==> src/rtl/flash_sequencer.sv <==
// Purpose : scoreboard flash controller; blanks the captured digit mask for FLASHES off/on pairs,
//           pacing each phase with a start/done handshake to an external flash timer.
// Latency : outputs registered; trigger at edge N -> timer_start/busy/blank at N+1; finished one
//           edge after the last timer_done, busy falls the edge after that.
// Backpressure: no queuing; trigger is honoured only in IDLE, timer_done only in WAIT.
// Ports   : CLK_50MHZ/RST (async active-low) | trigger, mask[7:0] request side |
//           timer_start/timer_done flash timer handshake | blank[7:0] to display mux |
//           busy, finished, err status.
// Option  : define FLASH_TIMEOUT_EN to abort a WAIT after TIMEOUT cycles and raise sticky err.
module flash_sequencer #(
  parameter int FLASHES = 3,
  parameter int TIMEOUT = 255
) (
  input  logic       CLK_50MHZ,
  input  logic       RST,
  input  logic       trigger,
  input  logic [7:0] mask,
  output logic       timer_start,
  input  logic       timer_done,
  output logic [7:0] blank,
  output logic       busy,
  output logic       finished,
  output logic       err
);

  typedef enum logic [1:0] {IDLE, START, WAIT, DONE} state_t;

  // Off and on phases alternate, so phase 2*FLASHES-1 is the final on phase.
  localparam logic [3:0] LAST_PHASE = 4'(2 * FLASHES - 1);

  state_t     state_q, state_d;
  logic [7:0] mask_q, mask_d;
  logic [3:0] phase_q, phase_d;
  logic       err_q, err_d;
  logic       timer_start_q, timer_start_d;
  logic [7:0] blank_q, blank_d;
  logic       busy_q, busy_d;
  logic       finished_q, finished_d;

`ifdef FLASH_TIMEOUT_EN
  localparam logic [7:0] TIMEOUT_CNT = TIMEOUT[7:0];
  logic [7:0] wait_cnt_q, wait_cnt_d;
`else
  logic timeout_unused;
  assign timeout_unused = ^TIMEOUT[7:0];
`endif

  always_comb begin
    state_d = state_q;
    mask_d  = mask_q;
    phase_d = phase_q;
    err_d   = err_q;
`ifdef FLASH_TIMEOUT_EN
    // Counts WAIT cycles; START always precedes WAIT so it enters WAIT at zero.
    wait_cnt_d = (state_q == WAIT) ? wait_cnt_q + 8'd1 : 8'd0;
`endif

    case (state_q)
      IDLE: begin
        if (trigger) begin
          state_d = START;
          mask_d  = mask;
          phase_d = 4'd0;
          err_d   = 1'b0;
        end
      end
      START: state_d = WAIT;
      WAIT: begin
        // timer_done is checked first so a reply on the timeout cycle still completes normally.
        if (timer_done) begin
          if (phase_q == LAST_PHASE) begin
            state_d = DONE;
          end else begin
            phase_d = phase_q + 4'd1;
            state_d = START;
          end
        end
`ifdef FLASH_TIMEOUT_EN
        else if (wait_cnt_d == TIMEOUT_CNT) begin
          state_d = IDLE;
          err_d   = 1'b1;
        end
`endif
      end
      DONE:    state_d = IDLE;
      default: state_d = IDLE;
    endcase

    // Outputs are decoded from the next state so they line up with the state register.
    timer_start_d = (state_d == START);
    blank_d       = ((state_d == START || state_d == WAIT) && !phase_d[0]) ? mask_d : 8'h00;
    busy_d        = (state_d != IDLE);
    finished_d    = (state_d == DONE);
  end

  always_ff @(posedge CLK_50MHZ or negedge RST) begin
    if (!RST) begin
      state_q       <= IDLE;
      mask_q        <= 8'h00;
      phase_q       <= 4'd0;
      err_q         <= 1'b0;
      timer_start_q <= 1'b0;
      blank_q       <= 8'h00;
      busy_q        <= 1'b0;
      finished_q    <= 1'b0;
`ifdef FLASH_TIMEOUT_EN
      wait_cnt_q    <= 8'd0;
`endif
    end else begin
      state_q       <= state_d;
      mask_q        <= mask_d;
      phase_q       <= phase_d;
      err_q         <= err_d;
      timer_start_q <= timer_start_d;
      blank_q       <= blank_d;
      busy_q        <= busy_d;
      finished_q    <= finished_d;
`ifdef FLASH_TIMEOUT_EN
      wait_cnt_q    <= wait_cnt_d;
`endif
    end
  end

  assign timer_start = timer_start_q;
  assign blank       = blank_q;
  assign busy        = busy_q;
  assign finished    = finished_q;
`ifdef FLASH_TIMEOUT_EN
  assign err         = err_q;
`else
  assign err         = 1'b0;
`endif

endmodule

==> config.mk <==
export PLATFORM = ihp-sg13g2
export DESIGN_NAME = flash_sequencer
export DESIGN_NICKNAME = d
export VERILOG_FILES = /design/src/rtl/flash_sequencer.sv
export SDC_FILE = /design/constraint.sdc
export NUM_CORES = 1
export LEC_CHECK = 0
export BUFFER_PORTS_ARGS = -buffer_cell sg13g2_buf_2
export CAP_MARGIN = 20
export CORE_AREA = 18 18 81 84
export DETAILED_ROUTE_END_ITERATION = 8
export DIE_AREA = 0 0 99 102
export PLACE_DENSITY = 0.78
export SYNTH_ARGS = -nofsm -noshare
export SYNTH_HDL_FRONTEND = slang
export SYNTH_SLANG_ARGS = --single-unit
==> constraint.sdc <==
create_clock -name CLK_50MHZ -period 2.3 [get_ports CLK_50MHZ]
set_input_delay 0.115 -clock CLK_50MHZ [delete_from_list [all_inputs] [get_ports CLK_50MHZ]]
set_output_delay 0.115 -clock CLK_50MHZ [all_outputs]
set_load 0.01 [all_outputs]
==> ihp-sg13g2_excerpts/config.mk <==
# From ihp-sg13g2/config.mk (excerpt)
# The design's config.mk overrides what is set with ?=.
export DONT_USE_CELLS += \
sg13g2_lgcp_1 \
sg13g2_sighold \
sg13g2_slgcp_1 \
sg13g2_dfrbp_2
export MIN_ROUTING_LAYER    ?= Metal2
export MAX_ROUTING_LAYER    ?= Metal5
==> ihp-sg13g2_excerpts/tech.lef <==
# From ihp-sg13g2/lef/sg13g2_tech.lef (excerpt)
LAYER Metal1
  TYPE ROUTING ;
  DIRECTION HORIZONTAL ;
  PITCH 0.42 ;
  WIDTH 0.16 ;
END Metal1
LAYER Metal2
  TYPE ROUTING ;
  DIRECTION VERTICAL ;
  PITCH 0.48 ;
  WIDTH 0.20 ;
END Metal2
LAYER Metal3
  TYPE ROUTING ;
  DIRECTION HORIZONTAL ;
  PITCH 0.42 ;
  WIDTH 0.20 ;
END Metal3
LAYER Metal4
  TYPE ROUTING ;
  DIRECTION VERTICAL ;
  PITCH 0.48 ;
  WIDTH 0.20 ;
END Metal4
LAYER Metal5
  TYPE ROUTING ;
  DIRECTION HORIZONTAL ;
  PITCH 0.42 ;
  WIDTH 0.20 ;
END Metal5
# From ihp-sg13g2/lef/sg13g2_stdcell.lef (excerpt)
SITE CoreSite
  CLASS CORE ;
  SIZE 0.48 BY 3.78 ;
END CoreSite
==> ihp-sg13g2_excerpts/setRC.tcl <==
# From ihp-sg13g2/setRC.tcl (excerpt)
# Resistance in kohm and capacitance in pF, per um of wire. Final timing uses extracted values instead.
set_layer_rc -layer Metal2 -resistance 2.53519E-03 -capacitance 1.69121E-04
set_layer_rc -layer Metal3 -resistance 1.54329E-03 -capacitance 1.82832E-04
set_layer_rc -layer Metal4 -resistance 6.31424E-04 -capacitance 1.66454E-04
set_layer_rc -layer Metal5 -resistance 6.84051E-04 -capacitance 8.57431E-05
set_wire_rc -signal -resistance 2.07259E-03 -capacitance 1.73072E-04
set_wire_rc -clock -resistance 2.48603E-03 -capacitance 1.44812E-04
==> ihp-sg13g2_excerpts/cells.lib <==
/* An excerpt, not the whole library; the values are those that the flow read. It holds, for a
   selection of cell families, the type with the most total area after synthesis of the first run.
   Some cells of the worst setup path after layout of the first run are included. Delay tables are
   given for some arcs of that path. Everything else is left out. */
/* ihp-sg13g2/lib/sg13g2_stdcell_typ_1p20V_25C.lib */
library (sg13g2_stdcell_typ_1p20V_25C) {
  delay_model : table_lookup;
  capacitive_load_unit (1,pf);
  leakage_power_unit : "1pW";
  time_unit : "1ns";
  voltage_unit : "1V";
  nom_temperature : 25;
  nom_voltage : 1.2;
  operating_conditions (sg13g2_stdcell_typ_1p20V_25C) {
    process : 1;
    temperature : 25;
    voltage : 1.2;
  }
  lu_table_template (TIMING_DELAY_7x7ds1) {
    variable_1 : input_net_transition;
    variable_2 : total_output_net_capacitance;
  }
  cell (sg13g2_buf_1) {
    area : 7.2576;
    pin (X) {
      direction : "output";
      function : "A";
      timing () {
        related_pin : "A";
        timing_sense : positive_unate;
        timing_type : combinational;
        cell_rise (TIMING_DELAY_7x7ds1) {
          index_1 ("0.0186, 0.0966, 0.174, 0.3294, 0.6408, 1.263, 2.5074");
          index_2 ("0.001, 0.0234, 0.039, 0.0648, 0.108, 0.18, 0.3");
          values ( \
            "0.0497009, 0.115315, 0.158891, 0.230819, 0.350969, 0.551218, 0.884669", \
            "0.0829743, 0.149228, 0.192875, 0.26469, 0.385024, 0.585176, 0.91895", \
            "0.103788, 0.170779, 0.214343, 0.286279, 0.406452, 0.606907, 0.940268", \
            "0.132908, 0.202704, 0.246186, 0.317797, 0.437829, 0.63809, 0.971759", \
            "0.172056, 0.249008, 0.292117, 0.363637, 0.483223, 0.683356, 1.01661", \
            "0.224761, 0.315172, 0.358203, 0.429152, 0.5489, 0.747993, 1.08054", \
            "0.295565, 0.406667, 0.45348, 0.525325, 0.64542, 0.845755, 1.1786" \
          );
        }
      }
    }
    pin (A) {
      direction : "input";
      capacitance : 0.00226339;
      rise_capacitance : 0.00229273;
      fall_capacitance : 0.00223405;
    }
  }
  cell (sg13g2_dfrbpq_1) {
    area : 48.9888;
    cell_leakage_power : 510.516;
    pin (Q) {
      direction : "output";
      function : "IQ";
      timing () {
        related_pin : "CLK";
        timing_sense : non_unate;
        timing_type : rising_edge;
        cell_fall (TIMING_DELAY_7x7ds1) {
          index_1 ("0.0186, 0.0966, 0.174, 0.3294, 0.6408, 1.263, 2.5074");
          index_2 ("0.001, 0.0234, 0.039, 0.0648, 0.108, 0.18, 0.3");
          values ( \
            "0.154285, 0.209118, 0.243731, 0.300859, 0.396453, 0.555453, 0.820278", \
            "0.191894, 0.246853, 0.281603, 0.338701, 0.434144, 0.593605, 0.857955", \
            "0.217177, 0.272107, 0.306819, 0.363899, 0.459339, 0.618299, 0.883161", \
            "0.253708, 0.308658, 0.343414, 0.400468, 0.495945, 0.654813, 0.919667", \
            "0.304544, 0.359502, 0.394272, 0.451322, 0.546755, 0.705678, 0.97054", \
            "0.373717, 0.428682, 0.463415, 0.520528, 0.615938, 0.774976, 1.03977", \
            "0.460282, 0.51517, 0.549932, 0.607023, 0.702482, 0.861511, 1.12629" \
          );
        }
      }
    }
    pin (CLK) {
      direction : "input";
      capacitance : 0.00276968;
      rise_capacitance : 0.00296935;
      fall_capacitance : 0.00253673;
    }
    pin (D) {
      direction : "input";
      capacitance : 0.00141962;
      rise_capacitance : 0.00140953;
      fall_capacitance : 0.00142972;
    }
    pin (RESET_B) {
      direction : "input";
      capacitance : 0.00508666;
      rise_capacitance : 0.00509659;
      fall_capacitance : 0.00507838;
    }
    ff (IQ,IQN) {
      clear : "RESET_B'";
      clocked_on : "CLK";
      next_state : "D";
    }
  }
  cell (sg13g2_mux2_2) {
    area : 19.9584;
    cell_leakage_power : 309.292;
    pin (X) {
      direction : "output";
      function : "(!S*A0)+(S*A1)";
    }
    pin (A0) {
      direction : "input";
      capacitance : 0.00277208;
      rise_capacitance : 0.00281155;
      fall_capacitance : 0.0027326;
    }
    pin (A1) {
      direction : "input";
      capacitance : 0.00287527;
      rise_capacitance : 0.00291488;
      fall_capacitance : 0.00283566;
    }
    pin (S) {
      direction : "input";
      capacitance : 0.00504218;
      rise_capacitance : 0.0050886;
      fall_capacitance : 0.00499575;
    }
  }
  cell (sg13g2_nor2b_1) {
    area : 9.072;
    cell_leakage_power : 130.258;
    pin (Y) {
      direction : "output";
      function : "!(A+!B_N)";
    }
    pin (A) {
      direction : "input";
      capacitance : 0.00292348;
      rise_capacitance : 0.00299738;
      fall_capacitance : 0.00284958;
    }
    pin (B_N) {
      direction : "input";
      capacitance : 0.00226593;
      rise_capacitance : 0.00229613;
      fall_capacitance : 0.00223574;
    }
  }
}
## Word-level counts from Yosys, hierarchy flattened

Cells that the tools add are included.

- Flip-flop bits (word level): 25
- Word-level logic and storage cells: 37
- Input bits: 12
- Output and inout bits: 12

- Equal/unequal tests: 10
- Multiplexer cells: 11
- Add/subtract/negate cells: 1
- Reductions and logical operators: 7

Operators with widths:

| cell | number |
|---|---|
| 8-bit 2-to-1 mux | 3 |
| 4-bit 2-to-1 mux | 3 |
| 2-bit == test, second input constant | 4 |
| 2-bit case mux with 4 select lines | 1 |
| 4-bit case mux with 2 select lines | 1 |
| 2-bit 2-to-1 mux | 3 |
| 2-bit inequality test, second input constant | 3 |
| 4-bit by 1-bit adder with 4-bit output, second input constant | 1 |
| 2-bit by 1-bit == test with 1-bit output, second input constant | 2 |
| 4-bit by 3-bit == test with 1-bit output, second input constant | 1 |
| 4-bit AND reduction | 1 |
| 2-bit nonzero test | 2 |
| 2-bit logical NOT | 1 |
| 1-bit logical AND | 1 |
| 1-bit logical NOT | 1 |
| 1-bit logical OR | 1 |

## Logic depth before layout (Yosys ltp)

Gate-level depths: netlist of the first run.

- Depth in word-level cells: 8
- Gate-level depth with buffers: 5
- Mapped depth without buffers: 4

## Worst setup path before layout of the first run

No wires, ideal clock.

- Path type: flip-flop to flip-flop
- From: reg state_q[1]
- To: reg blank_q[0], in the netlist blank[0]
- Clock period less this slack: 0.853 ns
- Buffers on the path: 1
- Stages on the path, launching flop included: 6
- Data required time: 2.171 ns
- Path slack: 1.447 ns
- Setup time: 0.129 ns
- Arrival time: 0.724 ns
- Cells stage by stage: dfrbpq_1 > nor2b_2 > nor2b_2 > buf_8 > mux2_2 > nor2b_1

- Elaborated cells between the ends (all ways): 15
- Classes of those cells: 5 x eq/ne; 6 x mux; 4 x reduce/logical

RTL lines:

| element | line | RTL |
|---|---|---|
| start: declaration | 31 | `state_t state_q, state_d;` |
| start signal: assignment | 110 | `state_q <= state_d;` |
| 2-bit logical NOT | 58 | `case (state_q)` |
| 8-bit 2-to-1 mux | 58 |  |
| named net mask_d[0] | 32 | `logic [7:0] mask_q, mask_d;` |
| 8-bit 2-to-1 mux | 91 | `blank_d = ((state_d == START \|\| state_d == WAIT) && !phase_d[0]) ? mask_d : 8'h00;` |
| named net blank_d[0] | 36 | `logic [7:0] blank_q, blank_d;` |
| end signal: assignment | 115 | `blank_q <= blank_d;` |
| end: declaration | 36 |  |

The timed path passes the listed nets, and every way through them passes these cells.
A chain may end at the register's enable or synchronous reset.

## Worst setup path after layout of the first run

- From: reg state_q[1]
- To: reg blank_q[3], in the netlist blank[3]

Same word-level chain as after synthesis.

## Use of the excerpt's cells after synthesis of the first run

Instances and area:

| cell type | number | area of all instances (µm²) |
|---|---|---|
| dfrbpq_1 | 25 | 1224.7 |
| mux2_2 | 9 | 179.6 |
| nor2b_1 | 9 | 81.6 |
| buf_1 | 1 | 7.3 |
| other types (20) | 47 | 480.8 |
| total | 91 | 1974.1 |

## Cell delays on the worst setup path of the routed design of the first run

Loads are pin plus wire capacitance. Wire resistance can move a delay away from a plain table lookup.

- Path type: flip-flop to flip-flop
- Clock arrival at the launching flip-flop: 0.1975 ns

Arc by arc:

| cell type | pins | edge in and out | input wire delay (ns) | input slew (ns) | fanout | load (pF) | arc delay (ns) |
|---|---|---|---|---|---|---|---|
| dfrbpq_1 | CLK to Q | rise to fall | 0.0000 | 0.0686 | 8 | 0.0354 | 0.2595 |
| nor2b_2 | A to Y | fall to rise | 0.0006 | 0.1137 | 2 | 0.0077 | 0.0765 |
| nor2b_2 | B_N to Y | rise to rise | 0.0001 | 0.0642 | 3 | 0.0107 | 0.1294 |
| buf_1 | A to X | rise to rise | 0.0001 | 0.0688 | 8 | 0.0529 | 0.2190 |
| mux2_2 | S to X | rise to fall | 0.0006 | 0.2199 | 2 | 0.0071 | 0.2341 |
| nor2b_1 | B_N to Y | fall to fall | 0.0001 | 0.0420 | 1 | 0.0041 | 0.0764 |

- Arrival time: 1.1940 ns
- Data required time: 2.3747 ns
- Path slack: 1.1807 ns

==> results of run 1 <==
[worst paths after layout]
check / startpoint / end / slack (ns) / cells past startpoint
max in group asynchronous: RST / blank[5]$_DFF_PN0_ / 1.58 / 4
hold / removal: RST / phase_q[1]$_DFFE_PN0P_ / 0.1 / 1
setup / recovery: state_q[1]$_DFF_PN0_ / blank[3]$_DFF_PN0_ / 1.18 / 5
min in group CLK_50MHZ: mask[4] / mask_q[4]$_DFF_PN0_ / 0.12 / 2
setup reg to reg: state_q[1]$_DFF_PN0_ / blank[3]$_DFF_PN0_ / 1.18 / 5
hold reg to reg: mask_q[4]$_DFF_PN0_ / mask_q[4]$_DFF_PN0_ / 0.34 / 1
[registers in the layout (all words and copies together), names as in the netlist]
| name | cells |
|---|---|
| finished | 1 |
| timer_start | 1 |
| busy | 1 |
| state_q | 2 |
| phase_q | 4 |
| blank | 8 |
| mask_q | 8 |
[cell usage after synthesis]
cell type	count
nor2b_1	9
mux2_2	9
nand3_1	1
nand2_2	1
and2_1	2
a21o_1	2
xnor2_1	1
mux2_1	1
buf_8	1
buf_4	1
nand2b_1	2
o21ai_1	7
nor2_2	2
nand2_1	5
tielo	1
nand3b_1	1
nor2b_2	2
dfrbpq_1	25
nor2_1	4
buf_16	1
inv_1	6
a21oi_1	4
buf_1	1
nor3_1	2
[layout by cell type, fill, tap and decap left out, types with 2 or more instances in the layout]
| master | count |
|---|---|
| buf_2 | 27 |
| dfrbpq_1 | 25 |
| inv_1 | 9 |
| mux2_2 | 9 |
| nor2b_1 | 9 |
| o21ai_1 | 7 |
| buf_1 | 7 |
| nand2_1 | 5 |
| a21oi_1 | 4 |
| nor2_1 | 4 |
| nor2_2 | 2 |
| and2_1 | 2 |
| a21o_1 | 2 |
| nor3_1 | 2 |
| nor2b_2 | 2 |
| nand2b_1 | 2 |
[final cells by class]
class                   instances  area share, %
flip-flops and latches         25           55.8
multi-input cells              55           28.2
repair buffers                 29           11.4
clock buffers                   5           2.07
inverters                       6           1.49
clock inverters                 3          0.744
tie cells                       1          0.331
[metal layers]
| layer | GRT usage (%) | up-vias | part of all wire, % |
|---|---|---|---|
| Metal3 | 6.28 | 2 | 42 |
| Metal1 | - | 376 | - |
| Metal2 | 11.5 | 285 | 57 |
| Metal5 | 0 | - | 0 |
| Metal4 | 0 | 0 | 0.62 |
[worst max-delay path, stage by stage (launching register included)]
cell and delay (ns):
dfrbpq_1 0.26, nor2b_2 0.08, nor2b_2 0.13, buf_1 0.22
mux2_2 0.23, nor2b_1 0.08
[cells by family after synthesis]
logic type,after synthesis
simple gates,31
buf+inv,10
compound gates,13
flops,25
other cells,1
xor+xnor,1
mux,10
[power breakdown]
part	switching (mW)	total, mW	internal, mW
logic	0.149	0.335	0.186
registers	0.0417	0.864	0.822
clock network	0.0851	0.133	0.0475
[stage by stage]
| stage | instance area, sq um | setup slack, ns |
|---|---|---|
| 6_report | 2200 | 1.18 |
| 2_1_floorplan | 1970 | 1.45 |
| 5_1_grt | 2200 | 1.08 |
| 3_3_place_gp | 2130 | 1.22 |
| 4_1_cts | 2200 | 1.16 |
| 3_5_place_dp | 2130 | 1.18 |
==> summary.md, run 1 <==
| Metric | Value |
|---|---|
| Status | `finished clean` |
| Kind of end point of the critical path | `register` |
| Yosys cell types | `24` |
| Die Y | `102 um` |
| First-pass GRT wire length | `4560 um` |
| Syn Std Cell Area | `1970 sq um` |
| Final ANT Viol Nets | `0` |
| I/O pin count | `24` |
| I/O Buffers | `22` |
| Leak pwr | `125 nW` |
| DRT iter0 DRCs | `63` |
| Arrival @ worst endpoint | `1.19 ns` |
| Resized cells post-CTS | `0` |
| Via density | `5.35` |
| Dpl hpwl | `2140 um` |
| GRT Residual Overflow | `0` |
| GPL Wtd Cong | `0.455` |
| Fmax | `893 MHz` |
| Die width | `99 um` |
| CTS tree | `built` |
| Die Area | `10100 sq um` |
| Num Clock Sinks | `25` |
| Synth top area share | `62.0%` |
| Number of diodes | `0` |
| Max-fanout violation count | `0` |
| Setup-failing EPs final | `0` |
| Seq cells post-synth | `25` |
| Max-Cap Viols | `0` |
| Largest family of logic cells by synthesized area | `simple AND/OR/NAND/NOR gates` |
| Ys Warns | `1` |
| Area leader, netlist | `dfrbpq_1` |
| Footprint of the multi-input gates | `619 sq um` |
| Vias | `663` |
| Initial Utilization | `49.2%` |
| Simple-gate share of the synthesized area | `14.2%` |
| Tmin final | `1.12 ns` |
| Setup CP Type | `register to register` |
| Worst-Skew Late Latency | `0.20 ns` |
| Xor-xnor portion of the synthesized cell area | `0.735%` |
| Layout area overhead | `11.2%` |
| Worst EP required | `2.37 ns` |
| Core region area | `4010 sq um` |
| Row Count | `17` |
| Compound-Gate Fraction of Synth Area | `6.34%` |
| Hold-fix buffers at CTS | `0` |
| Min-Delay Path Class | `primary input to asynchronous set/reset pin` |
| Inst Count DP | `116` |
| Routed len/inst | `22.1 um` |
| Clk slew on worst S/H paths | `0.07 ns` |
| Clock root cell | `buf_2` |
| Worst Setup Start Kind | `register` |
| Hold WS | `0.0989 ns` |
| Final hold vios | `0` |
| Power, Total | `1.33 mW` |
| Mapped Cells | `91` |
| Clk_skew | `0.00280 ns` |
| Post-synthesis mux area share | `10.0%` |
| CTS max path bufs | `2` |
| # fillers | `215` |
| Max-slew violations | `0` |
| Max-slew headroom | `84.3%` |
| Wl on Metal2 | `1560 um` |
| Final worst-path cycle share | `48.7%` |
| Syn Nets | `103` |
| Htree depth | `2` |
| Sequential area share after synthesis | `62.0%` |
| Worst IR Drop VDD | `0.00210 V` |
| First-pass detailed-route iteration total | `4` |
| Metal3 WL | `1160 um` |
| Residual DRC | `0` |
| Worst Max-Slew Pin Slew | `0.394 ns` |
| Vias in the first global route | `704` |
| WL final | `2740 um` |
| Routed length on Metal4 | `17 um` |
| Total track usage | `4.31%` |
| Top area cells in the synthesized netlist | `dfrbpq_1, mux2_2, nor2b_1, o21ai_1, buf_16` |
| Antenna violations before repair | `0` |
| PD cells | `607 nW/um^2` |
| Largest net degree at the start of global routing | `9` |
| Tap Count | `0` |
| Layout Utilization | `54.8%` |
| Non-Filler Instances | `124` |
| Sequential Area | `1220 sq um` |
| Num CTS Buffers | `5` |
| Setup TNS | `0 ns` |
| Setup repair after global routing missed its margin | `no` |
| Setup bufs post-CTS | `0` |
| Final Net Count | `135` |
| CP max FO | `8` |
| Syn_area_per_cell | `21.7 sq um` |
| Share of cells above drive strength 1 | `33.1%` |
No activity file was read; power rests on OpenSTA's default activity.
==> run 2, diff against run 1 <==
--- a/config.mk
+++ b/config.mk
@@ -5,12 +5,13 @@
 export SDC_FILE = /design/constraint.sdc
 export NUM_CORES = 1
 export LEC_CHECK = 0
+export ABC_AREA = 1
 export BUFFER_PORTS_ARGS = -buffer_cell sg13g2_buf_2
 export CAP_MARGIN = 20
 export CORE_AREA = 18 18 81 84
 export DETAILED_ROUTE_END_ITERATION = 8
 export DIE_AREA = 0 0 99 102
-export PLACE_DENSITY = 0.78
+export PLACE_DENSITY = 0.74
 export SYNTH_ARGS = -nofsm -noshare
 export SYNTH_HDL_FRONTEND = slang
 export SYNTH_SLANG_ARGS = --single-unit
==> constraint.sdc (replaced) <==
create_clock -name CLK_50MHZ -period 1.1 [get_ports CLK_50MHZ]
set_input_delay 0.055 -clock CLK_50MHZ [delete_from_list [all_inputs] [get_ports CLK_50MHZ]]
set_output_delay 0.055 -clock CLK_50MHZ [all_outputs]
set_load 0.01 [all_outputs]
==> summary.md, run 2 <==
| Metric | Value |
|---|---|
| PD cells | `1330 nW/um^2` |
| DRT iter0 DRCs | `24` |
| Resized cells post-CTS | `0` |
| Final Net Count | `131` |
| Die Y | `102 um` |
| I/O Buffers | `22` |
| WL final | `2700 um` |
| Num Clock Sinks | `25` |
| Top-count cell post-synth | `dfrbpq_1` |
| Inst Count DP | `112` |
| Worst EP required | `1.19 ns` |
| Most common cell after layout, fill and taps aside | `buf_2` |
| Clk slew on worst S/H paths | `0.07 ns` |
| Final worst-path cycle share | `88.6%` |
| Core region area | `4010 sq um` |
| Clk_skew | `0.00406 ns` |
| Number of diodes | `0` |
| GRT Residual Overflow | `0` |
| Setup CP Type | `register to register` |
| Yosys cell types | `18` |
| GPL Wtd Cong | `0.455` |
| Die width | `99 um` |
| Area leader, netlist | `dfrbpq_1` |
| Wl on Metal2 | `1480 um` |
| Max-Cap Viols | `0` |
| Setup-failing EPs final | `0` |
| Sequential area share after synthesis | `67.0%` |
| Setup bufs post-CTS | `0` |
| Mapped Cells | `87` |
| Worst IR Drop VDD | `0.00485 V` |
| Clock root cell | `buf_2` |
| Die Area | `10100 sq um` |
| Syn Nets | `99` |
| Initial Utilization | `45.6%` |
| Highest Signal Layer | `Metal4` |
| Kind of end point of the critical path | `register` |
| Routed length on Metal4 | `24 um` |
| Ys Warns | `1` |
| Syn_area_per_cell | `21.0 sq um` |
| Worst stage delay on the critical path | `0.21 ns` |
| CTS max path bufs | `2` |
| Arrival @ worst endpoint | `1.06 ns` |
| Non-Filler Instances | `120` |
| Max-slew headroom | `90.8%` |
| Synth cell count leaders | `dfrbpq_1, nand2_1, mux2_2, nor2b_1, inv_1` |
| Commonest cells after routing, fill and taps aside | `buf_2, dfrbpq_1, nand2_1, inv_1` |
| Top area cells in the synthesized netlist | `dfrbpq_1, mux2_2, nand2_1, nor2b_1, nand3_1` |
| Worst Max-Slew Pin Slew | `0.230 ns` |
| Dpl hpwl | `2140 um` |
| CP most frequent cell | `nand2_1` |
| Metal3 WL | `1190 um` |
| Syn Std Cell Area | `1830 sq um` |
| Synth Flop Type | `dfrbpq_1` |
| Residual DRC | `0` |
| Final hold vios | `0` |
| Synth top area share | `67.0%` |
| Tmin final | `0.974 ns` |
| Total track usage | `4.04%` |
| Leak pwr | `127 nW` |
| Hold-fix buffers at CTS | `0` |
| Slowest CP cell | `dfrbpq_1` |
| Critical-path cell list | `inv_1 > nor2_2 > nand2_1 > inv_1 > nor2_2 > inv_2 > nand3_1 > nand2_1 > nand2_1` |
| CP max FO | `4` |
| Antenna violations before repair | `0` |
| Worst Setup Start Kind | `register` |
| Max-slew violations | `0` |
| Vias | `609` |
| Routed len/inst | `22.5 um` |
| Tap Count | `0` |
| Status | `finished clean` |
| Min-Delay Path Class | `primary input to register` |
| Htree depth | `2` |
| Fmax | `1030 MHz` |
| Row Count | `17` |
| Share of cells above drive strength 1 | `36.7%` |
| First-pass GRT wire length | `4270 um` |
| Via density | `5.08` |
| Worst-Skew Late Latency | `0.20 ns` |
| Num CTS Buffers | `5` |
| First-pass detailed-route iteration total | `4` |
| Power, Total | `2.85 mW` |
| CTS tree | `built` |
| Layout area overhead | `16.8%` |
| Largest net degree at the start of global routing | `9` |
| Max-fanout violation count | `0` |
| Reg2reg setup slack | `0.13 ns` |
| Vias in the first global route | `675` |
| Final ANT Viol Nets | `0` |
| I/O pin count | `24` |
| Seq cells post-synth | `25` |
run 2: cell types whose count changed after synthesis, moves of 2 or more:
cell     delta
nand2_1    +14
a21o_1      -2
o21ai_1     -7
a21oi_1     -2
nor3_1      -2
nor2_1      -2
and2_1      -2
nand3_1     +4
run 2: where the power goes:
group | total, mW | internal, mW | switching [mW]
logic | 0.740 | 0.402 | 0.337
registers | 1.83 | 1.73 | 0.100
clock network | 0.275 | 0.0993 | 0.175
total | 2.85 | 2.23 | 0.613
run 2: final timing paths:
path | start | endpoint | cells after the start
max | state_q[1]$_DFF_PN0_ | phase_q[3]$_DFFE_PN0P_ | 9
min | mask[7] | mask_q[7]$_DFF_PN0_ | 2
max reg2reg | state_q[1]$_DFF_PN0_ | phase_q[3]$_DFFE_PN0P_ | 9
min reg2reg | mask_q[0]$_DFF_PN0_ | mask_q[0]$_DFF_PN0_ | 1
max in group asynchronous | RST | phase_q[1]$_DFFE_PN0P_ | 2
min in group asynchronous | RST | phase_q[0]$_DFF_PN0_ | 1
run 2: worst max-delay path: cells and delay by family (launching register included):
family        cells  cell delay (ns)
flops             1             0.21
simple gates      6             0.50
buf+inv           3             0.16
run 2: cells by family (layout without fill, tap and decap cells):
kind of cell,Yosys count,after routing,synth area share (%)
multiplexers,8,8,8.74
buffers and inverters,10,43,3.48
other,1,1,0.397
AND/OR/NAND/NOR,40,40,18.6
AO/OA/AOI/OAI,2,2,0.993
flip-flops,25,25,67.0
XOR/XNOR,1,1,0.794
run 2: area by class of cell:
class / instances / area [sq um]
clock buffers: 5 / 45.4
tie cells: 1 / 7.26
multi-input cells: 51 / 539
repair buffers: 26 / 245
flip-flops and latches: 25 / 1220
inverters: 9 / 56.2
clock inverters: 3 / 16.3
fillers: 231 / 1880
run 2: through the flow:
step                      util, %  area [sq um]  hold WS [ns]  TNS (ns)  setup WS (ns)
after global placement       51.5          2060         0.262         0          0.141
after floorplan                 -          1830         0.152         0          0.153
after global routing         53.2          2130        0.0306   -0.0185        -0.0139
after CTS                    53.0          2130        0.0516         0         0.0707
final                        53.2          2130        0.0598         0          0.126
after detailed placement     51.5          2060         0.266         0          0.108
run 2: per-layer routing:
metal / track usage (%) / vias to the layer above
Metal5: 0 / -
Metal4: 0 / 0
Metal3: 6.28 / 4
Metal2: 10.2 / 248
Metal1: - / 357
==> run 3, diff against run 2 <==
--- a/config.mk
+++ b/config.mk
@@ -6,12 +6,12 @@
 export NUM_CORES = 1
 export LEC_CHECK = 0
 export ABC_AREA = 1
-export BUFFER_PORTS_ARGS = -buffer_cell sg13g2_buf_2
 export CAP_MARGIN = 20
 export CORE_AREA = 18 18 81 84
 export DETAILED_ROUTE_END_ITERATION = 8
 export DIE_AREA = 0 0 99 102
-export PLACE_DENSITY = 0.74
+export DONT_BUFFER_PORTS = 1
+export PLACE_DENSITY = 0.67
 export SYNTH_ARGS = -nofsm -noshare
 export SYNTH_HDL_FRONTEND = slang
 export SYNTH_SLANG_ARGS = --single-unit
==> summary.md, run 3 (synthesized netlist as in run 2, its figures left out) <==
| Metric | Value |
|---|---|
| Arrival @ worst endpoint | `1.02 ns` |
| DRT iter0 DRCs | `40` |
| Clk_skew | `0.00891 ns` |
| Number of diodes | `0` |
| Most common cell after layout, fill and taps aside | `dfrbpq_1` |
| Status | `finished clean` |
| Worst EP required | `1.12 ns` |
| GPL Wtd Cong | `0.457` |
| Layout Utilization | `52.1%` |
| CTS max path bufs | `2` |
| Core region area | `4010 sq um` |
| CP max FO | `8` |
| Setup CP Type | `primary input to asynchronous set/reset pin` |
| Leak pwr | `133 nW` |
| # fillers | `219` |
| Vias | `607` |
| Wl on Metal2 | `1550 um` |
| Vias in the first global route | `623` |
| Routed length on Metal4 | `13 um` |
| Power, Total | `2.80 mW` |
| Setup-failing EPs final | `0` |
| Final hold vios | `0` |
| Antenna violations before repair | `0` |
| Die Area | `10100 sq um` |
| Kind of end point of the critical path | `asynchronous set/reset pin` |
| Worst-Skew Late Latency | `0.20 ns` |
| Layout area overhead | `14.4%` |
| Routed len/inst | `25.1 um` |
| Max-Cap Viols | `0` |
| Worst Max-Slew Pin Slew | `0.224 ns` |
| Worst IR Drop VDD | `0.00786 V` |
| Die width | `99 um` |
| I/O Buffers | `0` |
| Die Y | `102 um` |
| Max-slew violations | `0` |
| Dpl hpwl | `1870 um` |
| Num Clock Sinks | `25` |
| PD cells | `1340 nW/um^2` |
| Via density | `5.57` |
| Clock root cell | `buf_2` |
| Htree depth | `2` |
| GRT Residual Overflow | `0` |
| Commonest cells after routing, fill and taps aside | `dfrbpq_1, nand2_1, inv_1, dlygate4sd3_1` |
| Residual DRC | `0` |
| Tap Count | `0` |
| Tmin final | `1.00 ns` |
| Final worst-path cycle share | `91.2%` |
| Min-Delay Path Class | `primary input to register` |
| First-pass detailed-route iteration total | `4` |
| Largest net degree at the start of global routing | `26` |
| Num CTS Buffers | `5` |
| Metal3 WL | `1170 um` |
| Clk slew on worst S/H paths | `0.08 ns` |
| Setup TNS | `0 ns` |
| Total track usage | `3.88%` |
| Setup repair after global routing missed its margin | `no` |
| Worst Setup Start Kind | `primary input` |
| First-pass GRT wire length | `4100 um` |
| Final ANT Viol Nets | `0` |
| Row Count | `17` |
| WL final | `2740 um` |
| Fmax | `997 MHz` |
| Final Net Count | `120` |
| Max-slew headroom | `91.1%` |
| I/O pin count | `24` |
| Share of cells above drive strength 1 | `22.0%` |
| Max-fanout violation count | `0` |
| Initial Utilization | `45.6%` |
| CTS tree | `built` |
-- run 3: changes by cell type in the layout (fill, tap and decap cells not counted), sizes merged --
cell	change
dlygate4sd3	+9
buf	-20
-- run 3: per-stage QoR --
stage          hold slack (ns)  cell area (sq um)  setup slack (ns)  cells
6_report                0.0583               2090            0.0973    109
5_1_grt                 0.0611               2090           0.00706    109
4_1_cts               0.000179               2000            0.0453    102
3_5_place_dp             0.163               1830            0.0946     87
3_3_place_gp             0.164               1830             0.125     87
2_1_floorplan            0.152               1830             0.153     87
-- run 3: power by group --
group | switching [mW] | internal, mW | total, mW
clock | 0.185 | 0.0996 | 0.285
combinational | 0.293 | 0.351 | 0.644
sequential | 0.136 | 1.73 | 1.87
-- run 3: repair_timing --
action | 4_1_cts | 5_1_grt
setup endpoints to repair | 0 | 12
resized for setup | 0 | 3
setup buffers | 0 | 1
hold buffers | 7 | 2
hold endpoints to repair | 31 | 2
-- run 3: worst max-delay path, stage by stage --
cell	delay, ns
dlygate4sd3_1	0.34
buf_1	0.14
buf_1	0.22
buf_1	0.26
-- run 3: worst paths after layout --
path                                        startpoint                endpoint  slack (ns)  cells past startpoint
worst min-delay path                        timer_done  phase_q[3]$_DFFE_PN0P_        0.06                      4
max in group CLK_50MHZ            state_q[1]$_DFF_PN0_  phase_q[1]$_DFFE_PN0P_        0.10                     10
worst min register to register  phase_q[2]$_DFFE_PN0P_  phase_q[2]$_DFFE_PN0P_        0.32                      2
worst max register to register    state_q[1]$_DFF_PN0_  phase_q[1]$_DFFE_PN0P_         0.1                     10
min in group asynchronous                          RST     mask_q[2]$_DFF_PN0_        0.47                      2
worst max-delay path                               RST      blank[5]$_DFF_PN0_         0.1                      4
-- run 3: area by class of cell --
cell class	instances	area, sq um	area share [%]
Multi-Input combinational cell	51	539	25.8
Timing Repair Buffer	15	200	9.55
Tie cell	1	7.26	0.347
Clock buffer	5	45.4	2.17
Inverter	9	56.2	2.69
Clock inverter	3	16.3	0.781
Sequential cell	25	1230	58.7
-- run 3: metal layers --
metal   vias up  GRT usage, %  share of wire [%]
Metal4        0             0               0.48
Metal5        -             0                  0
Metal2      270          10.4                 57
Metal3        4          5.57                 43
Metal1      333             -                  -
